===== src/rtl/fpmul_pkg.sv =====
// Shared types and constants for the iterative FP multiplier.
// Latency: n/a (package).
// Backpressure: n/a (package).
package fpmul_pkg;

  typedef enum logic [2:0] {
    S_IDLE,
    S_UNPACK,
    S_MULT,
    S_NORM,
    S_ROUND,
    S_DONE
  } state_e;

  typedef enum logic [1:0] {
    CLS_NORMAL,
    CLS_ZERO,
    CLS_INF,
    CLS_NAN
  } op_class_e;

  // Exponent bias for a given exponent width.
  function automatic int bias_of(input int exp_w);
    return (1 << (exp_w - 1)) - 1;
  endfunction

  // Unsigned infinity pattern: exponent all ones, fraction zero.
  function automatic logic [63:0] inf_mag(input int exp_w, input int man_w);
    return ((64'd1 << exp_w) - 64'd1) << man_w;
  endfunction

  // Canonical quiet NaN: sign 0, exponent all ones, fraction MSB set.
  function automatic logic [63:0] qnan_word(input int exp_w, input int man_w);
    return inf_mag(exp_w, man_w) | (64'd1 << (man_w - 1));
  endfunction

endpackage


===== src/rtl/fp_multiplier_iter_if.sv =====
// Start/busy/done request bus between the controller and the FP multiplier.
// Latency: n/a (wiring only).
// Backpressure: controller must wait for done before issuing again; start is ignored while busy.
interface fp_multiplier_iter_if #(
  parameter int EXP_W = 8,
  parameter int MAN_W = 23
);
  localparam int W = 1 + EXP_W + MAN_W;

  logic         start_i;
  logic [W-1:0] a_i;
  logic [W-1:0] b_i;
  logic         busy_o;
  logic         done_o;
  logic [W-1:0] product_o;
  logic         nan_o;
  logic         inf_o;
  logic         overflow_o;
  logic         underflow_o;

  modport master (
    output start_i, a_i, b_i,
    input  busy_o, done_o, product_o, nan_o, inf_o, overflow_o, underflow_o
  );

  modport slave (
    input  start_i, a_i, b_i,
    output busy_o, done_o, product_o, nan_o, inf_o, overflow_o, underflow_o
  );
endinterface


===== src/rtl/fpmul_sig_iter.sv =====
// Iterative shift-add significand multiplier, BITS_PER_CYC multiplier bits per step.
// Latency: one load cycle then M/BITS_PER_CYC step cycles; product valid after the last step.
// Backpressure: none; fully sequenced by the parent FSM through load/step.
module fpmul_sig_iter #(
  parameter int M            = 24,
  parameter int BITS_PER_CYC = 1
) (
  input  logic           clk,
  input  logic           rst_n,
  input  logic           load,
  input  logic [M-1:0]   mcand,
  input  logic [M-1:0]   mplier,
  input  logic           step,
  output logic [2*M-1:0] product
);

  logic [2*M-1:0] mcand_q;
  logic [M-1:0]   mplier_q;
  logic [2*M-1:0] acc_q;
  logic [2*M-1:0] partial;

  // Partial product for the low BITS_PER_CYC multiplier bits against the shifted multiplicand.
  always_comb begin
    partial = '0;
    for (int i = 0; i < BITS_PER_CYC; i++) begin
      if (mplier_q[i]) partial = partial + (mcand_q << i);
    end
  end

  // Load clears the accumulator; each step adds one partial product and advances both shifters.
  always_ff @(posedge clk or negedge rst_n) begin
    if (!rst_n) begin
      mcand_q  <= '0;
      mplier_q <= '0;
      acc_q    <= '0;
    end else if (load) begin
      mcand_q  <= {{M{1'b0}}, mcand};
      mplier_q <= mplier;
      acc_q    <= '0;
    end else if (step) begin
      acc_q    <= acc_q + partial;
      mcand_q  <= mcand_q << BITS_PER_CYC;
      mplier_q <= mplier_q >> BITS_PER_CYC;
    end
  end

  assign product = acc_q;

endmodule


===== src/rtl/fp_multiplier_iter.sv =====
// Iterative IEEE-754-style FP multiplier with NaN/Inf/overflow/underflow flags; FPMUL_RNE_EN selects RNE, else truncation.
// Latency: (MAN_W+1)/BITS_PER_CYC+3 edges for finite operands, 1 edge for special operands.
// Backpressure: one operation at a time; start is only sampled in IDLE, busy high otherwise.
module fp_multiplier_iter
  import fpmul_pkg::*;
#(
  parameter int EXP_W        = 8,
  parameter int MAN_W        = 23,
  parameter int BITS_PER_CYC = 1
) (
  input logic              clk,
  input logic              rst_n,
  fp_multiplier_iter_if.slave bus
);

  localparam int W     = 1 + EXP_W + MAN_W;
  localparam int M     = MAN_W + 1;
  localparam int N     = M / BITS_PER_CYC;
  localparam int CNT_W = $clog2(N + 1);
  localparam int EW    = EXP_W + 2;

  localparam logic signed [EW-1:0] BIAS_E  = EW'(bias_of(EXP_W));
  localparam logic signed [EW-1:0] E_MAX   = EW'((1 << EXP_W) - 1);
  localparam logic signed [EW-1:0] E_ZERO  = '0;
  localparam logic signed [EW-1:0] E_ONE   = EW'(1);
  localparam logic [W-1:0]         QNAN    = W'(qnan_word(EXP_W, MAN_W));
  localparam logic [W-1:0]         INF_MAG = W'(inf_mag(EXP_W, MAN_W));

  function automatic op_class_e classify(input logic [EXP_W-1:0] e, input logic [MAN_W-1:0] f);
    if (&e)           return (|f) ? CLS_NAN : CLS_INF;
    else if (e == '0) return CLS_ZERO;
    else              return CLS_NORMAL;
  endfunction

  state_e state_q, state_d;

  logic [W-1:0]           a_q, b_q;
  logic                   sign_q;
  logic signed [EW-1:0]   e_q;
  logic [CNT_W-1:0]       cnt_q;
  logic [M-1:0]           sig_q;
  logic                   guard_q, sticky_q;
  logic [W-1:0]           product_q;
  logic                   nan_q, inf_q, ovf_q, unf_q;

  logic [2*M-1:0]         prod;
  logic                   accept;
  op_class_e              cls_a, cls_b;
  logic                   res_sign;
  logic                   spec_hit, spec_nan, spec_inf;
  logic [W-1:0]           spec_prod;
  logic [2*M-1:0]         norm_v;
  logic                   lost_v;
  logic [MAN_W-1:0]       rnd_frac;
  logic signed [EW-1:0]   rnd_e;
  logic                   unused_norm;

  assign accept   = (state_q == S_IDLE) && bus.start_i;
  assign cls_a    = classify(a_q[W-2:MAN_W], a_q[MAN_W-1:0]);
  assign cls_b    = classify(b_q[W-2:MAN_W], b_q[MAN_W-1:0]);
  assign res_sign = a_q[W-1] ^ b_q[W-1];

  fpmul_sig_iter #(
    .M            (M),
    .BITS_PER_CYC (BITS_PER_CYC)
  ) u_sig (
    .clk     (clk),
    .rst_n   (rst_n),
    .load    (state_q == S_UNPACK),
    .mcand   ({1'b1, a_q[MAN_W-1:0]}),
    .mplier  ({1'b1, b_q[MAN_W-1:0]}),
    .step    (state_q == S_MULT),
    .product (prod)
  );

  // Special-operand routing: NaN and Inf x Zero give qNaN, Inf gives signed Inf, Zero gives signed zero.
  always_comb begin
    spec_hit  = 1'b1;
    spec_nan  = 1'b0;
    spec_inf  = 1'b0;
    spec_prod = '0;
    if (cls_a == CLS_NAN || cls_b == CLS_NAN ||
        (cls_a == CLS_INF && cls_b == CLS_ZERO) || (cls_a == CLS_ZERO && cls_b == CLS_INF)) begin
      spec_prod = QNAN;
      spec_nan  = 1'b1;
    end else if (cls_a == CLS_INF || cls_b == CLS_INF) begin
      spec_prod = {res_sign, INF_MAG[W-2:0]};
      spec_inf  = 1'b1;
    end else if (cls_a == CLS_ZERO || cls_b == CLS_ZERO) begin
      spec_prod = {res_sign, {(W-1){1'b0}}};
    end else begin
      spec_hit  = 1'b0;
    end
  end

  // Normalise the raw product so the leading one sits at bit 2M-2; a bit shifted out feeds sticky.
  always_comb begin
    norm_v = prod;
    lost_v = 1'b0;
    if (prod[2*M-1]) begin
      norm_v = {1'b0, prod[2*M-1:1]};
      lost_v = prod[0];
    end
  end
  assign unused_norm = norm_v[2*M-1];

`ifdef FPMUL_RNE_EN
  logic         rnd_inc;
  logic [M:0]   rnd_sum;

  // Round to nearest even; a carry out of the significand renormalises by one place.
  always_comb begin
    rnd_inc  = guard_q & (sticky_q | sig_q[0]);
    rnd_sum  = {1'b0, sig_q} + {{M{1'b0}}, rnd_inc};
    rnd_frac = rnd_sum[MAN_W-1:0];
    rnd_e    = e_q;
    if (rnd_sum[M]) begin
      rnd_frac = rnd_sum[MAN_W:1];
      rnd_e    = e_q + E_ONE;
    end
  end
`else
  logic unused_round;

  // Truncation: the stored fraction is used as-is, guard and sticky are dropped.
  always_comb begin
    rnd_frac = sig_q[MAN_W-1:0];
    rnd_e    = e_q;
  end
  assign unused_round = ^{guard_q, sticky_q, sig_q[MAN_W]};
`endif

  // State register.
  always_ff @(posedge clk or negedge rst_n) begin
    if (!rst_n) state_q <= S_IDLE;
    else        state_q <= state_d;
  end

  // Next-state sequencing through unpack, multiply, normalise, round and done.
  always_comb begin
    state_d = state_q;
    case (state_q)
      S_IDLE:   if (bus.start_i) state_d = S_UNPACK;
      S_UNPACK: state_d = spec_hit ? S_DONE : S_MULT;
      S_MULT:   if (cnt_q == CNT_W'(N - 1)) state_d = S_NORM;
      S_NORM:   state_d = S_ROUND;
      S_ROUND:  state_d = S_DONE;
      S_DONE:   state_d = S_IDLE;
      default:  state_d = S_IDLE;
    endcase
  end

  // Datapath and result registers; outputs only move on start acceptance or on entry to DONE.
  always_ff @(posedge clk or negedge rst_n) begin
    if (!rst_n) begin
      a_q       <= '0;
      b_q       <= '0;
      sign_q    <= 1'b0;
      e_q       <= '0;
      cnt_q     <= '0;
      sig_q     <= '0;
      guard_q   <= 1'b0;
      sticky_q  <= 1'b0;
      product_q <= '0;
      nan_q     <= 1'b0;
      inf_q     <= 1'b0;
      ovf_q     <= 1'b0;
      unf_q     <= 1'b0;
    end else begin
      case (state_q)
        S_IDLE: begin
          if (accept) begin
            a_q   <= bus.a_i;
            b_q   <= bus.b_i;
            nan_q <= 1'b0;
            inf_q <= 1'b0;
            ovf_q <= 1'b0;
            unf_q <= 1'b0;
          end
        end
        S_UNPACK: begin
          sign_q <= res_sign;
          e_q    <= $signed({2'b00, a_q[W-2:MAN_W]}) + $signed({2'b00, b_q[W-2:MAN_W]}) - BIAS_E;
          cnt_q  <= '0;
          if (spec_hit) begin
            product_q <= spec_prod;
            nan_q     <= spec_nan;
            inf_q     <= spec_inf;
          end
        end
        S_MULT: cnt_q <= cnt_q + CNT_W'(1);
        S_NORM: begin
          sig_q    <= norm_v[2*M-2:M-1];
          guard_q  <= norm_v[M-2];
          sticky_q <= (|norm_v[M-3:0]) | lost_v;
          e_q      <= e_q + $signed({{(EW-1){1'b0}}, prod[2*M-1]});
        end
        S_ROUND: begin
          if (rnd_e >= E_MAX) begin
            product_q <= {sign_q, INF_MAG[W-2:0]};
            ovf_q     <= 1'b1;
            inf_q     <= 1'b1;
          end else if (rnd_e <= E_ZERO) begin
            product_q <= {sign_q, {(W-1){1'b0}}};
            unf_q     <= 1'b1;
          end else begin
            product_q <= {sign_q, rnd_e[EXP_W-1:0], rnd_frac};
          end
        end
        default: ;
      endcase
    end
  end

  assign bus.busy_o      = (state_q != S_IDLE);
  assign bus.done_o      = (state_q == S_DONE);
  assign bus.product_o   = product_q;
  assign bus.nan_o       = nan_q;
  assign bus.inf_o       = inf_q;
  assign bus.overflow_o  = ovf_q;
  assign bus.underflow_o = unf_q;

endmodule


===== src/flat_wrapper.sv =====
// flat-port wrapper written by rule: the top's interface ports become plain ports
module fp_multiplier_iter_flat import fpmul_pkg::*;
#(
  parameter int EXP_W        = 8,
  parameter int MAN_W        = 23,
  parameter int BITS_PER_CYC = 1
)
  (clk, rst_n, bus_start_i, bus_a_i, bus_b_i, bus_busy_o, bus_done_o, bus_product_o, bus_nan_o, bus_inf_o, bus_overflow_o, bus_underflow_o);
  fp_multiplier_iter_if #(.EXP_W(EXP_W), .MAN_W(MAN_W)) bus_i ();
  input logic clk;
  input logic rst_n;
  input wire logic [$bits(bus_i.start_i)-1:0] bus_start_i;
  input wire logic [$bits(bus_i.a_i)-1:0] bus_a_i;
  input wire logic [$bits(bus_i.b_i)-1:0] bus_b_i;
  output wire logic [$bits(bus_i.busy_o)-1:0] bus_busy_o;
  output wire logic [$bits(bus_i.done_o)-1:0] bus_done_o;
  output wire logic [$bits(bus_i.product_o)-1:0] bus_product_o;
  output wire logic [$bits(bus_i.nan_o)-1:0] bus_nan_o;
  output wire logic [$bits(bus_i.inf_o)-1:0] bus_inf_o;
  output wire logic [$bits(bus_i.overflow_o)-1:0] bus_overflow_o;
  output wire logic [$bits(bus_i.underflow_o)-1:0] bus_underflow_o;
  assign bus_i.start_i = bus_start_i;
  assign bus_i.a_i = bus_a_i;
  assign bus_i.b_i = bus_b_i;
  assign bus_busy_o = bus_i.busy_o;
  assign bus_done_o = bus_i.done_o;
  assign bus_product_o = bus_i.product_o;
  assign bus_nan_o = bus_i.nan_o;
  assign bus_inf_o = bus_i.inf_o;
  assign bus_overflow_o = bus_i.overflow_o;
  assign bus_underflow_o = bus_i.underflow_o;
  fp_multiplier_iter #(.EXP_W(EXP_W), .MAN_W(MAN_W), .BITS_PER_CYC(BITS_PER_CYC)) u_core (.clk(clk), .rst_n(rst_n), .bus(bus_i));
endmodule

===== config.mk =====
export PLATFORM = ihp-sg13g2
export DESIGN_NAME = fp_multiplier_iter_flat
export DESIGN_NICKNAME = d
export VERILOG_FILES = /design/src/rtl/fpmul_pkg.sv /design/src/rtl/fp_multiplier_iter_if.sv /design/src/rtl/fpmul_sig_iter.sv /design/src/rtl/fp_multiplier_iter.sv /design/src/flat_wrapper.sv
export SDC_FILE = /design/constraint.sdc
export NUM_CORES = 1
export LEC_CHECK = 0
export ABC_AREA = 1
export ABC_CLOCK_PERIOD_IN_PS = 2400
export BUFFER_PORTS_ARGS = -buffer_cell sg13g2_buf_4
export CORE_MARGIN = 30
export CORE_UTILIZATION = 54
export DETAILED_ROUTE_END_ITERATION = 10
export PLACE_DENSITY = 0.78
export SLEW_MARGIN = 30
export SYNTH_ARGS = -nofsm -noshare
export SYNTH_HDL_FRONTEND = slang
export SYNTH_SLANG_ARGS = --single-unit

===== constraint.sdc =====
create_clock -name clk -period 2.4 [get_ports clk]
set_clock_uncertainty 0.05 [all_clocks]
set_input_delay 0.48 -clock clk [delete_from_list [all_inputs] [get_ports clk]]
set_output_delay 0.48 -clock clk [all_outputs]
set_load 0.03 [all_outputs]

=== After elaboration in Yosys (flattened, before gate mapping) ===
Cells that the tools add are included.

* Word-level logic and storage cells: 114
* Input port bits: 67
* Output and inout bits: 38
* Register bits: 262

* Order comparisons: 2
* Reductions and logical operators: 29
* Equality and inequality tests: 19
* Muxes and demuxes: 43
* Bitwise logic cells: 1
* $add $sub $neg: 5

{| class="wikitable"
|+ Operators with widths
! operator !! number
|-
| $mux W48 || 5
|-
| $mux W32 || 4
|-
| $pmux W32 S2 || 1
|-
| $mux W31 || 2
|-
| $add A48 B48 Y48 || 1
|-
| $mux W24 || 2
|-
| $mux W46 || 1
|-
| $reduce_or A23 Y1 || 2
|-
| $pmux W10 S2 || 1
|-
| $logic_not A8 Y1 || 2
|-
| $mux W1 || 16
|-
| $reduce_and A8 Y1 || 2
|-
| $pmux W3 S5 || 1
|-
| $add A10 B2 Y10 || 1
|-
| $ge A10 B9 Y1 const B || 1
|-
| $le A10 B1 Y1 const B || 1
|-
| $ne A2 B1 Y1 const B || 5
|-
| $pmux W5 S2 || 1
|-
| $reduce_bool A2 Y1 || 5
|-
| $sub A10 B8 Y10 const B || 1
|-
| $add A8 B8 Y9 || 1
|-
| $mux W3 || 3
|-
| $eq A2 B2 Y1 const B || 4
|-
| $reduce_and A4 Y1 || 2
|-
| 17 further kinds || 34
|}

=== Depth between registers and ports, before layout ===
Gate-level depths: netlist (run 1).

* Word-level depth: 10
* Depth in mapped cells: 41
* Gate-level depth less buffers: 40

=== Hierarchy ===
A second synthesis (run 1) with hierarchy kept.

* Cells, all modules: 1730
* Area, all modules: 25917.1 µm²

{| class="wikitable"
|+ By module, submodules not included
! module !! times used !! cells an instance !! seq. area each (µm²) !! area each (µm²)
|-
| fpmul_sig_iter || 1 || 1011 || 5878.7 || 13399.8
|-
| fp_multiplier_iter || 1 || 719 || 6956.4 || 12517.3
|}

=== Worst setup path before layout (run 1) ===
Ideal clock, no wire load.

* Kind: reg-to-reg
* Start: reg u_core.u_sig.mplier_q[0]
* End: reg u_core.u_sig.acc_q[44], in the netlist u_core.u_sig.product[44]
* Setup slack: -0.253 ns
* Library setup time: 0.117 ns
* Arrival: 2.486 ns
* Buffers on the path: 1
* Clock period less this slack: 2.653 ns
* Stages on the path, launching flop included: 38
* Cell sequence: dfrbpq_1 > buf_4 > a21oi_1 > o21ai_1 > nand2_2 > nand3_1 > nand3_1 > nand2_2 > nand3_1 > nand2_2 > nand2_2 > nand2_2 > nand2_2 > nand2_2 > nand2_2 > nand2_2 > nand3_1 > nand2_2 > [2 not listed] > nand3_1 > a21oi_2 > nand2_2 > nand2_2 > nand2_2 > nand2_2 > nand2_2 > nand2_2 > nand2_2 > nand2b_2 > nand2_2 > nand2_2 > nand3_1 > nand2_2 > nand2_2 > nand3_1 > nand3_1 > nand2_2

* Word-level cells in the longest chain between the ends: 4

{| class="wikitable"
|+ RTL lines
! element !! RTL line !! RTL
|-
| start: declaration || fpmul_sig_iter.sv:18 || <nowiki>logic [M-1:0] mplier_q;</nowiki>
|-
| start signal: assignment || fpmul_sig_iter.sv:38 || <nowiki>mplier_q <= mplier;</nowiki>
|-
| start signal: assignment || fpmul_sig_iter.sv:43 || <nowiki>mplier_q <= mplier_q >> BITS_PER_CYC;</nowiki>
|-
| $mux W48 || fpmul_sig_iter.sv:26 || <nowiki>if (mplier_q[i]) partial = partial + (mcand_q << i);</nowiki>
|-
| $add A48 B48 Y48 || fpmul_sig_iter.sv:41 || <nowiki>acc_q <= acc_q + partial;</nowiki>
|-
| $mux W48 || fpmul_sig_iter.sv:40 || <nowiki>end else if (step) begin</nowiki>
|-
| $mux W48 || fpmul_sig_iter.sv:36 || <nowiki>end else if (load) begin</nowiki>
|-
| end signal: assignment || fpmul_sig_iter.sv:41 ||
|-
| end: declaration || fpmul_sig_iter.sv:19 || <nowiki>logic [2*M-1:0] acc_q;</nowiki>
|}

Every way passes these cells. The select of a mux whose other input is x is not followed.
A chain may end at the register's enable or synchronous reset.

=== Worst setup path after layout (run 1) ===
Ends and elaborated chain as after synthesis.

==> results of run 1 <==
## stage by stage
step                      TNS, ns  hold slack [ns]  instance area (sq um)  total power, mW
after floorplan             -1.45            0.208                  25300             12.1
after global placement      -2.80            0.222                  28500             13.8
final                      -20.63            0.238                  31500             18.6
after global routing       -25.82            0.253                  31500             19.5
after CTS                   -8.99            0.242                  32000             18.3
after detailed placement    -4.93            0.234                  28500             14.0
## cells in the final DEF, fill, tap and decap left out, types with 16 or more instances in the layout
cell	synthesis	final
nor2_1	135	131
o21ai_1	241	241
mux2_1	70	70
inv_1	247	243
buf_8	0	17
a21oi_2	1	23
a221oi_1	23	23
a22oi_1	35	35
nand3_1	49	49
buf_16	0	40
and2_1	16	16
buf_2	1	35
a21oi_1	127	105
nor4_1	18	18
buf_1	73	338
buf_4	2	110
nand2_2	42	58
nand2_1	206	190
dfrbpq_1	262	259
nor3_1	54	53
## power groups by stage
stage,Combinational (mW),Clock (mW),Sequential [mW]
2_1_floorplan,3.50,0,8.55
3_3_place_gp,5.18,0,8.62
3_5_place_dp,5.33,0,8.65
4_1_cts,5.68,4.02,8.62
5_1_grt,6.57,4.19,8.74
6_report,5.98,4.03,8.64
## sequential cells by signal, summed over array words and instances, names as in the netlist, 3 cells and up
name,cells
u_core.e_q,10
u_core.sig_q,23
u_core.b_q,32
u_core.u_sig.mcand_q,48
u_core.u_sig.mplier_q,24
u_core.state_q,3
u_core.bus.product_o,32
u_core.a_q,32
u_core.u_sig.product,48
u_core.cnt_q,5
## final cells by class
| class | count | area share |
|---|---|---|
| Multi-Input combinational cell | 1098 | 0.340 |
| Clock buffer | 49 | 0.0644 |
| Inverter | 247 | 0.0429 |
| Clock inverter | 1 | 0.000230 |
| Timing Repair Buffer | 491 | 0.145 |
| Sequential cell | 262 | 0.408 |
## cell usage after synthesis, types with 2 or more instances
| cell | count |
|---|---|
| a21o_1 | 15 |
| a21oi_1 | 127 |
| a221oi_1 | 23 |
| a22oi_1 | 35 |
| and2_1 | 16 |
| buf_1 | 73 |
| buf_4 | 2 |
| dfrbpq_1 | 262 |
| inv_1 | 247 |
| mux2_1 | 70 |
| nand2_1 | 206 |
| nand2_2 | 42 |
| nand2b_1 | 15 |
| nand3_1 | 49 |
| nand3b_1 | 9 |
| nand4_1 | 9 |
| nor2_1 | 135 |
| nor2b_1 | 9 |
| nor3_1 | 54 |
| nor4_1 | 18 |
| o21ai_1 | 241 |
| xnor2_1 | 9 |
| xor2_1 | 13 |
## worst reg2reg max path, delay by kind of cell (launching register included)
| kind | cells | stage delay (ns) |
|---|---|---|
| buffers and inverters | 1 | 0.07 |
| and+or+nand+nor | 35 | 2.53 |
| DFF | 1 | 0.22 |
| AOI/OAI and AO/OA | 2 | 0.34 |
## what timing repair did
item	in CTS	in global routing
resized for setup	34	41
pin swaps	12	18
setup buffers	192	34
setup endpoints to repair	23	42
## path summary, 6_finish.rpt
path	from	endpoint	slack [ns]	depth (start not counted)
setup / recovery	u_core.u_sig.mplier_q[0]	u_core.u_sig.product[44]	-0.93	38
hold / removal	u_core.bus.product_o[19]	u_core.bus.product_o[19]	0.24	2
setup reg to reg	u_core.u_sig.mplier_q[0]	u_core.u_sig.product[44]	-0.93	38
hold reg to reg	u_core.bus.product_o[19]	u_core.bus.product_o[19]	0.24	2
max in group asynchronous	rst_n	u_core.u_sig.mcand_q[33]	1.22	4
min in group asynchronous	rst_n	u_core.b_q[23]	0.36	1
## routing by layer
metal | part of all wire | up-vias | GRT usage
Metal5 | 0.000036 | - | 0
Metal4 | 0.079 | 4 | 0.0144
Metal3 | 0.42 | 617 | 0.145
Metal2 | 0.50 | 6238 | 0.239
Metal1 | - | 6747 | -
## logic make-up after synthesis
group                  share of synthesized area
multiplexers                              0.0503
XOR/XNOR                                  0.0126
flip-flops                                 0.508
buffers and inverters                     0.0757
AO/OA/AOI/OAI                              0.169
AND/OR/NAND/NOR                            0.185
==> run_results.csv, run 1 <==
group,metric,value,unit
finish,multiInputGateArea,10700,sq um
synth,synth_cells,1683,
worst_setup_path,endpoint_kind,"flop",
synth,yosysSeqAreaShare,0.508,
finish,seqCellArea,12800,sq um
global_route,grt_pass1_vias,13879,
synth,synth_flop_cell,"dfrbpq_1",
worst_setup_path,worstPathRequired,2.54,ns
synth,syn_area,25300,sq um
placement,place.gp.congestion,0.532,
worst_setup_path,critPathTopFamily,"simple AND/OR/NAND/NOR gates",
finish,drive_above_1_share,0.138,
synth,synth_area_leaders,"dfrbpq_1 51%, o21ai_1 8.7%, nand2_1 5.9%, inv_1 5.3%, mux2_1 5.0%",
synth,synthDistinctLibCells,27,
status,violations,"negative setup slack",
placement,dp_hpwl,38400,um
pwr,leakagePower,1180,nW
die,dieArea,76300,sq um
synth,netlist.area_leader.share,0.508,
global_route,grt_pass1_wl,90200,um
worst_setup_path,critPathKind,"flop to flop",
worst_setup_path,start_kind,"flop",
synth,ys_ff_latch,262,
die,core,46500,sq um
job,timing.max_cap.violations,0,
worst_setup_path,cp_slowest_cell,"dfrbpq_2",
die,io_pins,105,
timing,worst_pin_slew,0.313,ns
timing,rsz0062_at_grt,"true",
timing,drv_fanout,0,
route,vias_per_cell,6.33,
synth,synth_area_leader_cell,"dfrbpq_1",
pwr,p_comb_frac,0.321,
global_route,grtUsageTotal,0.0967,
route,drt_iter0_drc,859,
die,start_util,0.543,
finish,area_delta_synth_final,24.7,%
placement,port_buffers,104,
worst_setup_path,cp_max_fo,5,
status,status,"finished with violations",
pwr,seq_power_share,0.463,
synth,yosys_warnings,1,
clocking,clk_latency,0.31,ns
route,dr.pass1.iters,5,
timing,slew_headroom,0.875,
clocking,cts_tree,"built",
route,wl_metal4,4410,um
route,drc,0,
worst_setup_path,cp_num_buf_inv,1,
clocking,cts_buffers,42,
worst_setup_path,arrival,3.47,ns
timing,setup_viol,32,
global_route,grt_max_degree,9,
timing,finalHoldViolCount,0,
clocking,clockBufferDepth,3,
timing,fin_ws,-0.930,ns
pwr,pwr-share-clk,0.216,
finish,layoutNonFillerInstCount,2148,
global_route,gr-total-overflow,0,
pwr,cellPowerDensity,592,nW/um^2
route,vias,13606,
pwr,internal_power,13.1,mW
timing,fin_crit_sh,1.39,
clocking,cts.clk_slew.worst_paths,0.03,ns
placement,pre_cts_ws,-0.416,ns
route,routed_wl,56000,um
timing,fmax,300,MHz
finish,utilization,0.677,
timing,layout_min_cycle_time,3.33,ns
route,ant_nets,0,
clocking,clock-sinks,262,
die,dieWidth,276,um
pwr,p_sw_frac,0.298,
die,rows,57,
die,die_h,276,um
finish,antenna_cells,0,
worst_setup_path,critPathMostFrequentCell,"nand2_2",
clocking,hold_buffers,0,
pwr,p_sw,5.55,mW
pwr,ir_drop,14.3,mV
timing,slew_violations,0,
finish,fin_nets,2209,
min_path,hp-class,"flop to flop",
finish,fill_cells,2144,
route,route.metal3.wl,23700,um
synth,syn_nets,1750,
die,nWellTaps,0,
clocking,cts_max_level,3,
global_route,antenna_found_initial,0,
synth,syn_area_per_cell,15.0,sq um
placement,dp.cells,2007,
route,wl_metal2,27900,um
route,wl_per_cell,26.1,um
worst_setup_path,slowest_delay,0.22,ns
clocking,cts_root_buf,"buf_8",
(Power assumes the default switching activity.)
==> inputs of run 2 (changes only) <==
--- a/config.mk
+++ b/config.mk
@@ -12,5 +12,6 @@
 export CORE_UTILIZATION = 54
 export DETAILED_ROUTE_END_ITERATION = 10
-export PLACE_DENSITY = 0.78
+export GPL_TIMING_DRIVEN = 0
+export PLACE_DENSITY = 0.88
 export SLEW_MARGIN = 30
 export SYNTH_ARGS = -nofsm -noshare
==> constraint.sdc (replaced) <==
create_clock -name clk -period 2.4 [get_ports clk]
set_clock_uncertainty 0.05 [all_clocks]
set_input_delay 0.36 -clock clk [delete_from_list [all_inputs] [get_ports clk]]
set_output_delay 0.36 -clock clk [all_outputs]
set_load 0.03 [all_outputs]
==> run_results.csv, run 2 (synthesis gave the netlist of run 1 again) <==
group,metric,value,unit
timing,fin_ws,-1.15,ns
die,io_pins,105,
worst_setup_path,endpoint_kind,"flop",
clocking,cts_root_buf,"buf_8",
clocking,cts_tree,"built",
die,dieArea,76300,sq um
finish,area_delta_synth_final,25.0,%
route,routed_wl,75400,um
route,drt_iter0_drc,1472,
finish,antenna_cells,0,
pwr,cellPowerDensity,625,nW/um^2
job,timing.max_cap.violations,0,
finish,fin_nets,2194,
placement,place.gp.congestion,0.545,
placement,pre_cts_ws,-0.951,ns
status,status,"finished with violations",
timing,rsz0062_at_grt,"true",
global_route,grt_util_metal2,0.311,
timing,drv_fanout,0,
die,dieWidth,276,um
timing,worst_pin_slew,0.361,ns
worst_setup_path,slowest_delay,0.22,ns
die,nWellTaps,0,
route,dr.pass1.iters,5,
placement,port_buffers,104,
worst_setup_path,arrival,3.69,ns
timing,fmax,281,MHz
worst_setup_path,cp_max_fo,6,
timing,setup_viol,35,
min_path,hp-class,"primary input to flop",
pwr,ir_drop,10.7,mV
placement,dp_hpwl,43300,um
timing,fin_crit_sh,1.48,
global_route,use_metal3,0.172,
finish,final_common_cell,"buf_1",
global_route,grtUsagemetal4,0.0631,
route,drc,0,
clocking,cts_buffers,42,
finish,drive_above_1_share,0.148,
timing,slew_violations,0,
worst_setup_path,critPathKind,"flop to flop",
global_route,grtUsageTotal,0.131,
die,core,46500,sq um
finish,layoutNonFillerInstCount,2133,
die,die_h,276,um
global_route,gr-total-overflow,0,
status,violations,"negative setup slack",
route,wl_per_cell,35.4,um
die,start_util,0.543,
pwr,total_power,19.7,mW
clocking,cts_max_level,3,
clocking,hold_buffers,0,
worst_setup_path,critPathMostFrequentCell,"nand2_2",
route,ant_nets,0,
clocking,cts.clk_slew.worst_paths,0.03,ns
timing,slew_headroom,0.856,
global_route,grt_pass1_wl,116000,um
placement,postPlaceCellArea,27700,sq um
global_route,grt_pass1_vias,15684,
clocking,clockBufferDepth,3,
route,vias_per_cell,7.27,
timing,finalHoldViolCount,0,
die,rows,57,
clocking,clk_latency,0.33,ns
global_route,grt-busiest-layer,"Metal2",
worst_setup_path,cp_slowest_cell,"dfrbpq_2",
worst_setup_path,start_kind,"flop",
placement,dp.cells,1903,
global_route,grt_max_degree,9,
clocking,clock-sinks,262,
finish,mostFrequentLayoutCells,"328 x buf_1, 258 x dfrbpq_1, 241 x o21ai_1",
global_route,antenna_found_initial,0,
timing,layout_min_cycle_time,3.55,ns
route,vias,15501,
finish,fin_area,31600,sq um
pwr,leakagePower,1210,nW
worst_setup_path,worstPathRequired,2.54,ns
run 2: cell count changes in the layout (fill, tap and decap cells not counted), sizes merged:
cell,change
buf,-15
run 2: through the flow:
stage	setup TNS, ns	utilization	hold WS (ns)
after floorplan	-1.45	-	0.208
final	-24.97	0.678	0.165
after detailed placement	-15.53	0.594	0.234
after global placement	-6.64	0.576	0.220
after global routing	-30.18	0.678	0.142
after CTS	-16.20	0.700	0.149
run 2: worst paths after layout:
kind / start / end / slack (ns) / cells after the start
min in group asynchronous: rst_n / u_core.bus.product_o[1] / 0.60 / 3
min reg2reg: u_core.bus.product_o[5] / u_core.bus.product_o[5] / 0.24 / 2
max in group asynchronous: rst_n / u_core.u_sig.mplier_q[17] / 0.94 / 5
min: bus_b_i[0] / u_core.b_q[0] / 0.16 / 3
max: u_core.u_sig.mplier_q[0] / u_core.u_sig.product[46] / -1.15 / 39
max reg2reg: u_core.u_sig.mplier_q[0] / u_core.u_sig.product[46] / -1.15 / 39
run 2: repair_timing:
action,4_1_cts,5_1_grt
gates resized for setup,53,77
setup buffers,408,60
pin swaps,24,29
setup endpoints to repair,28,91
run 2: layout make-up:
type,instances,area (sq um)
clock buffer,49,2030
timing repair buffer,400,3930
fill,1964,15000
buffer,76,577
clock inverter,1,7.26
sequential,262,12800
multi-input combinational,1098,10800
inverter,247,1370
run 2: per-layer routing:
metal   part of all wire  wire length (um)
Metal2              0.44             33000
Metal3              0.38             28800
Metal4              0.18             13400
Metal5            0.0020               153
run 2: power by group:
| part | total, mW | switching [mW] | internal [mW] |
|---|---|---|---|
| sequential | 8.79 | 0.799 | 7.99 |
| combinational | 6.82 | 4.36 | 2.46 |
| clock | 4.14 | 1.45 | 2.69 |
| total | 19.7 | 6.61 | 13.1 |
run 2: critical path: cells and delay by family, from the launching register on:
kind / cells / cell delay (ns)
AND/OR/NAND/NOR: 33 / 2.56
flip-flops: 1 / 0.22
buffers and inverters: 3 / 0.26
AO/OA/AOI/OAI: 3 / 0.35
==> inputs of run 3 (changes only) <==
--- a/config.mk
+++ b/config.mk
@@ -12,5 +12,5 @@
 export CORE_UTILIZATION = 54
 export DETAILED_ROUTE_END_ITERATION = 10
-export GPL_TIMING_DRIVEN = 0
+export GPL_TIMING_DRIVEN = 1
 export PLACE_DENSITY = 0.88
 export SLEW_MARGIN = 30
==> constraint.sdc (replaced) <==
create_clock -name clk -period 2.4 [get_ports clk]
set_clock_uncertainty 0.05 [all_clocks]
set_input_delay 0 -clock clk [delete_from_list [all_inputs] [get_ports clk]]
set_output_delay 0 -clock clk [all_outputs]
set_load 0.03 [all_outputs]
==> run_results.csv, run 3 (synthesis gave the netlist of run 1 again) <==
group,metric,value,unit
status,status,"finished with violations",
status,violations,"negative setup slack",
finish,drive_above_1_share,0.136,
timing,fin_ws,-0.809,ns
timing,fin_crit_sh,1.34,
pwr,ir_drop,13.3,mV
die,core,46500,sq um
finish,final_common_cell,"buf_1",
worst_setup_path,endpoint_kind,"flop",
timing,slew_headroom,0.819,
placement,dp_hpwl,40300,um
timing,tns,-15.21,ns
die,die_h,276,um
clocking,cts_tree,"built",
clocking,clockBufferDepth,3,
die,dieWidth,276,um
global_route,gr-total-overflow,0,
die,dieArea,76300,sq um
timing,layout_min_cycle_time,3.21,ns
global_route,grtUsageTotal,0.121,
pwr,total_power,19.5,mW
die,io_pins,105,
pwr,cellPowerDensity,593,nW/um^2
clocking,cts.clk_slew.worst_paths,0.03,ns
min_path,min_from,"bus_start_i",
pwr,leakagePower,1160,nW
finish,utilization,0.706,
finish,fin_nets,2310,
worst_setup_path,arrival,3.31,ns
min_path,hp-class,"primary input to flop",
timing,rsz0062_at_grt,"true",
die,start_util,0.543,
global_route,grt_pass1_vias,15172,
route,wl_per_cell,32.0,um
clocking,clock-sinks,262,
job,timing.max_cap.violations,0,
route,drt_iter0_drc,1663,
worst_setup_path,r2r-end,"u_core.u_sig.product[4]",
finish,area_delta_synth_final,30.1,%
worst_setup_path,worstPathRequired,2.50,ns
worst_setup_path,cp_slowest_cell,"dfrbpq_2",
timing,worst_hold_slack,0.0790,ns
finish,fill_cells,1845,
finish,antenna_cells,0,
finish,multiInputGateArea,10800,sq um
finish,seqCellArea,12800,sq um
global_route,grt_max_degree,9,
worst_setup_path,reg2reg_slack,-0.81,ns
placement,port_buffers,104,
timing,finalHoldViolCount,0,
route,drc,0,
finish,mostFrequentLayoutCells,"383 x buf_1, 258 x dfrbpq_1, 242 x inv_1",
route,routed_wl,72100,um
route,vias_per_cell,6.94,
timing,worst_pin_slew,0.454,ns
timing,setup_viol,28,
timing,slew_violations,0,
worst_setup_path,reg2regPathDepth,35,
clocking,cts_buffers,42,
die,rows,57,
clocking,clk_latency,0.31,ns
worst_setup_path,r2r_start,"u_core.u_sig.mplier_q[0]",
die,nWellTaps,0,
route,ant_nets,0,
route,dr.pass1.iters,5,
global_route,antenna_found_initial,0,
placement,place.gp.congestion,0.543,
min_path,holdPathStages,5,
worst_setup_path,cp_max_fo,8,
placement,dp.cells,2046,
timing,drv_fanout,0,
worst_setup_path,start_kind,"flop",
min_path,hold_path_end,"u_core.state_q[0]",
worst_setup_path,slowest_delay,0.22,ns
finish,layoutNonFillerInstCount,2249,
worst_setup_path,critPathKind,"flop to flop",
clocking,cts_max_level,3,
route,vias,15610,
global_route,grt_pass1_wl,110000,um
timing,fmax,312,MHz
worst_setup_path,critPathMostFrequentCell,"buf_1",
clocking,cts_root_buf,"buf_8",
-- run 3: cell count changes in the layout (fill, tap and decap cells not counted), sizes merged --
cell,before,now
buf,525,576
dlygate4sd3,0,65
-- run 3: critical path: cells and delay by family, from the launching register on --
kind	cells	cell delay, ns
compound gates	2	0.21
flops	1	0.22
simple gates	5	0.49
buf+inv	28	2.05
-- run 3: routing by layer --
layer   wire length [um]  track usage  up-vias
Metal5               207            0        -
Metal4             11400       0.0371       57
Metal3             26900        0.161     1404
Metal2             33500        0.307     7196
Metal1                 -            -     6953
-- run 3: worst max-delay path by stage --
stage / startpoint / to / slack [ns] / depth (start not counted)
floorplan: u_core.u_sig.mcand_q[0] / u_core.u_sig.product[44] / -0.24 / 36
global placement: u_core.u_sig.mplier_q[0] / u_core.u_sig.product[44] / -0.34 / 38
detailed placement: u_core.u_sig.mplier_q[0] / u_core.u_sig.product[40] / -0.46 / 35
CTS: u_core.u_sig.mplier_q[0] / u_core.u_sig.product[45] / -0.42 / 35
global route: u_core.u_sig.mplier_q[0] / u_core.u_sig.product[40] / -1.0 / 35
finish: u_core.u_sig.mplier_q[0] / u_core.u_sig.product[4] / -0.81 / 35
-- run 3: power by group --
part	internal [mW]	switching, mW
clock	2.69	1.46
combinational	2.41	4.08
sequential	7.99	0.863
-- run 3: what timing repair did --
action / 4_1_cts / 5_1_grt
hold buffers: 65 / 0
hold endpoints to repair: 68 / 0
endpoints found under the setup margin: 24 / 73
pin swaps: 16 / 32
setup buffers: 197 / 36
resized for setup: 33 / 76
gates cloned: 0 / 0
-- run 3: through the flow --
stage,setup WS (ns),cell area (sq um)
finish,-0.809,32900
floorplan,-0.240,25300
CTS,-0.417,33300
global route,-0.999,32900
global placement,-0.343,28700
detailed placement,-0.455,28700
-- run 3: final cells by class --
class / instances / share of cell area
clock inverters: 1 / 0.000221
repair buffers: 592 / 0.177
multi-input cells: 1098 / 0.329
flip-flops and latches: 262 / 0.391
clock buffers: 49 / 0.0616
inverters: 247 / 0.0414
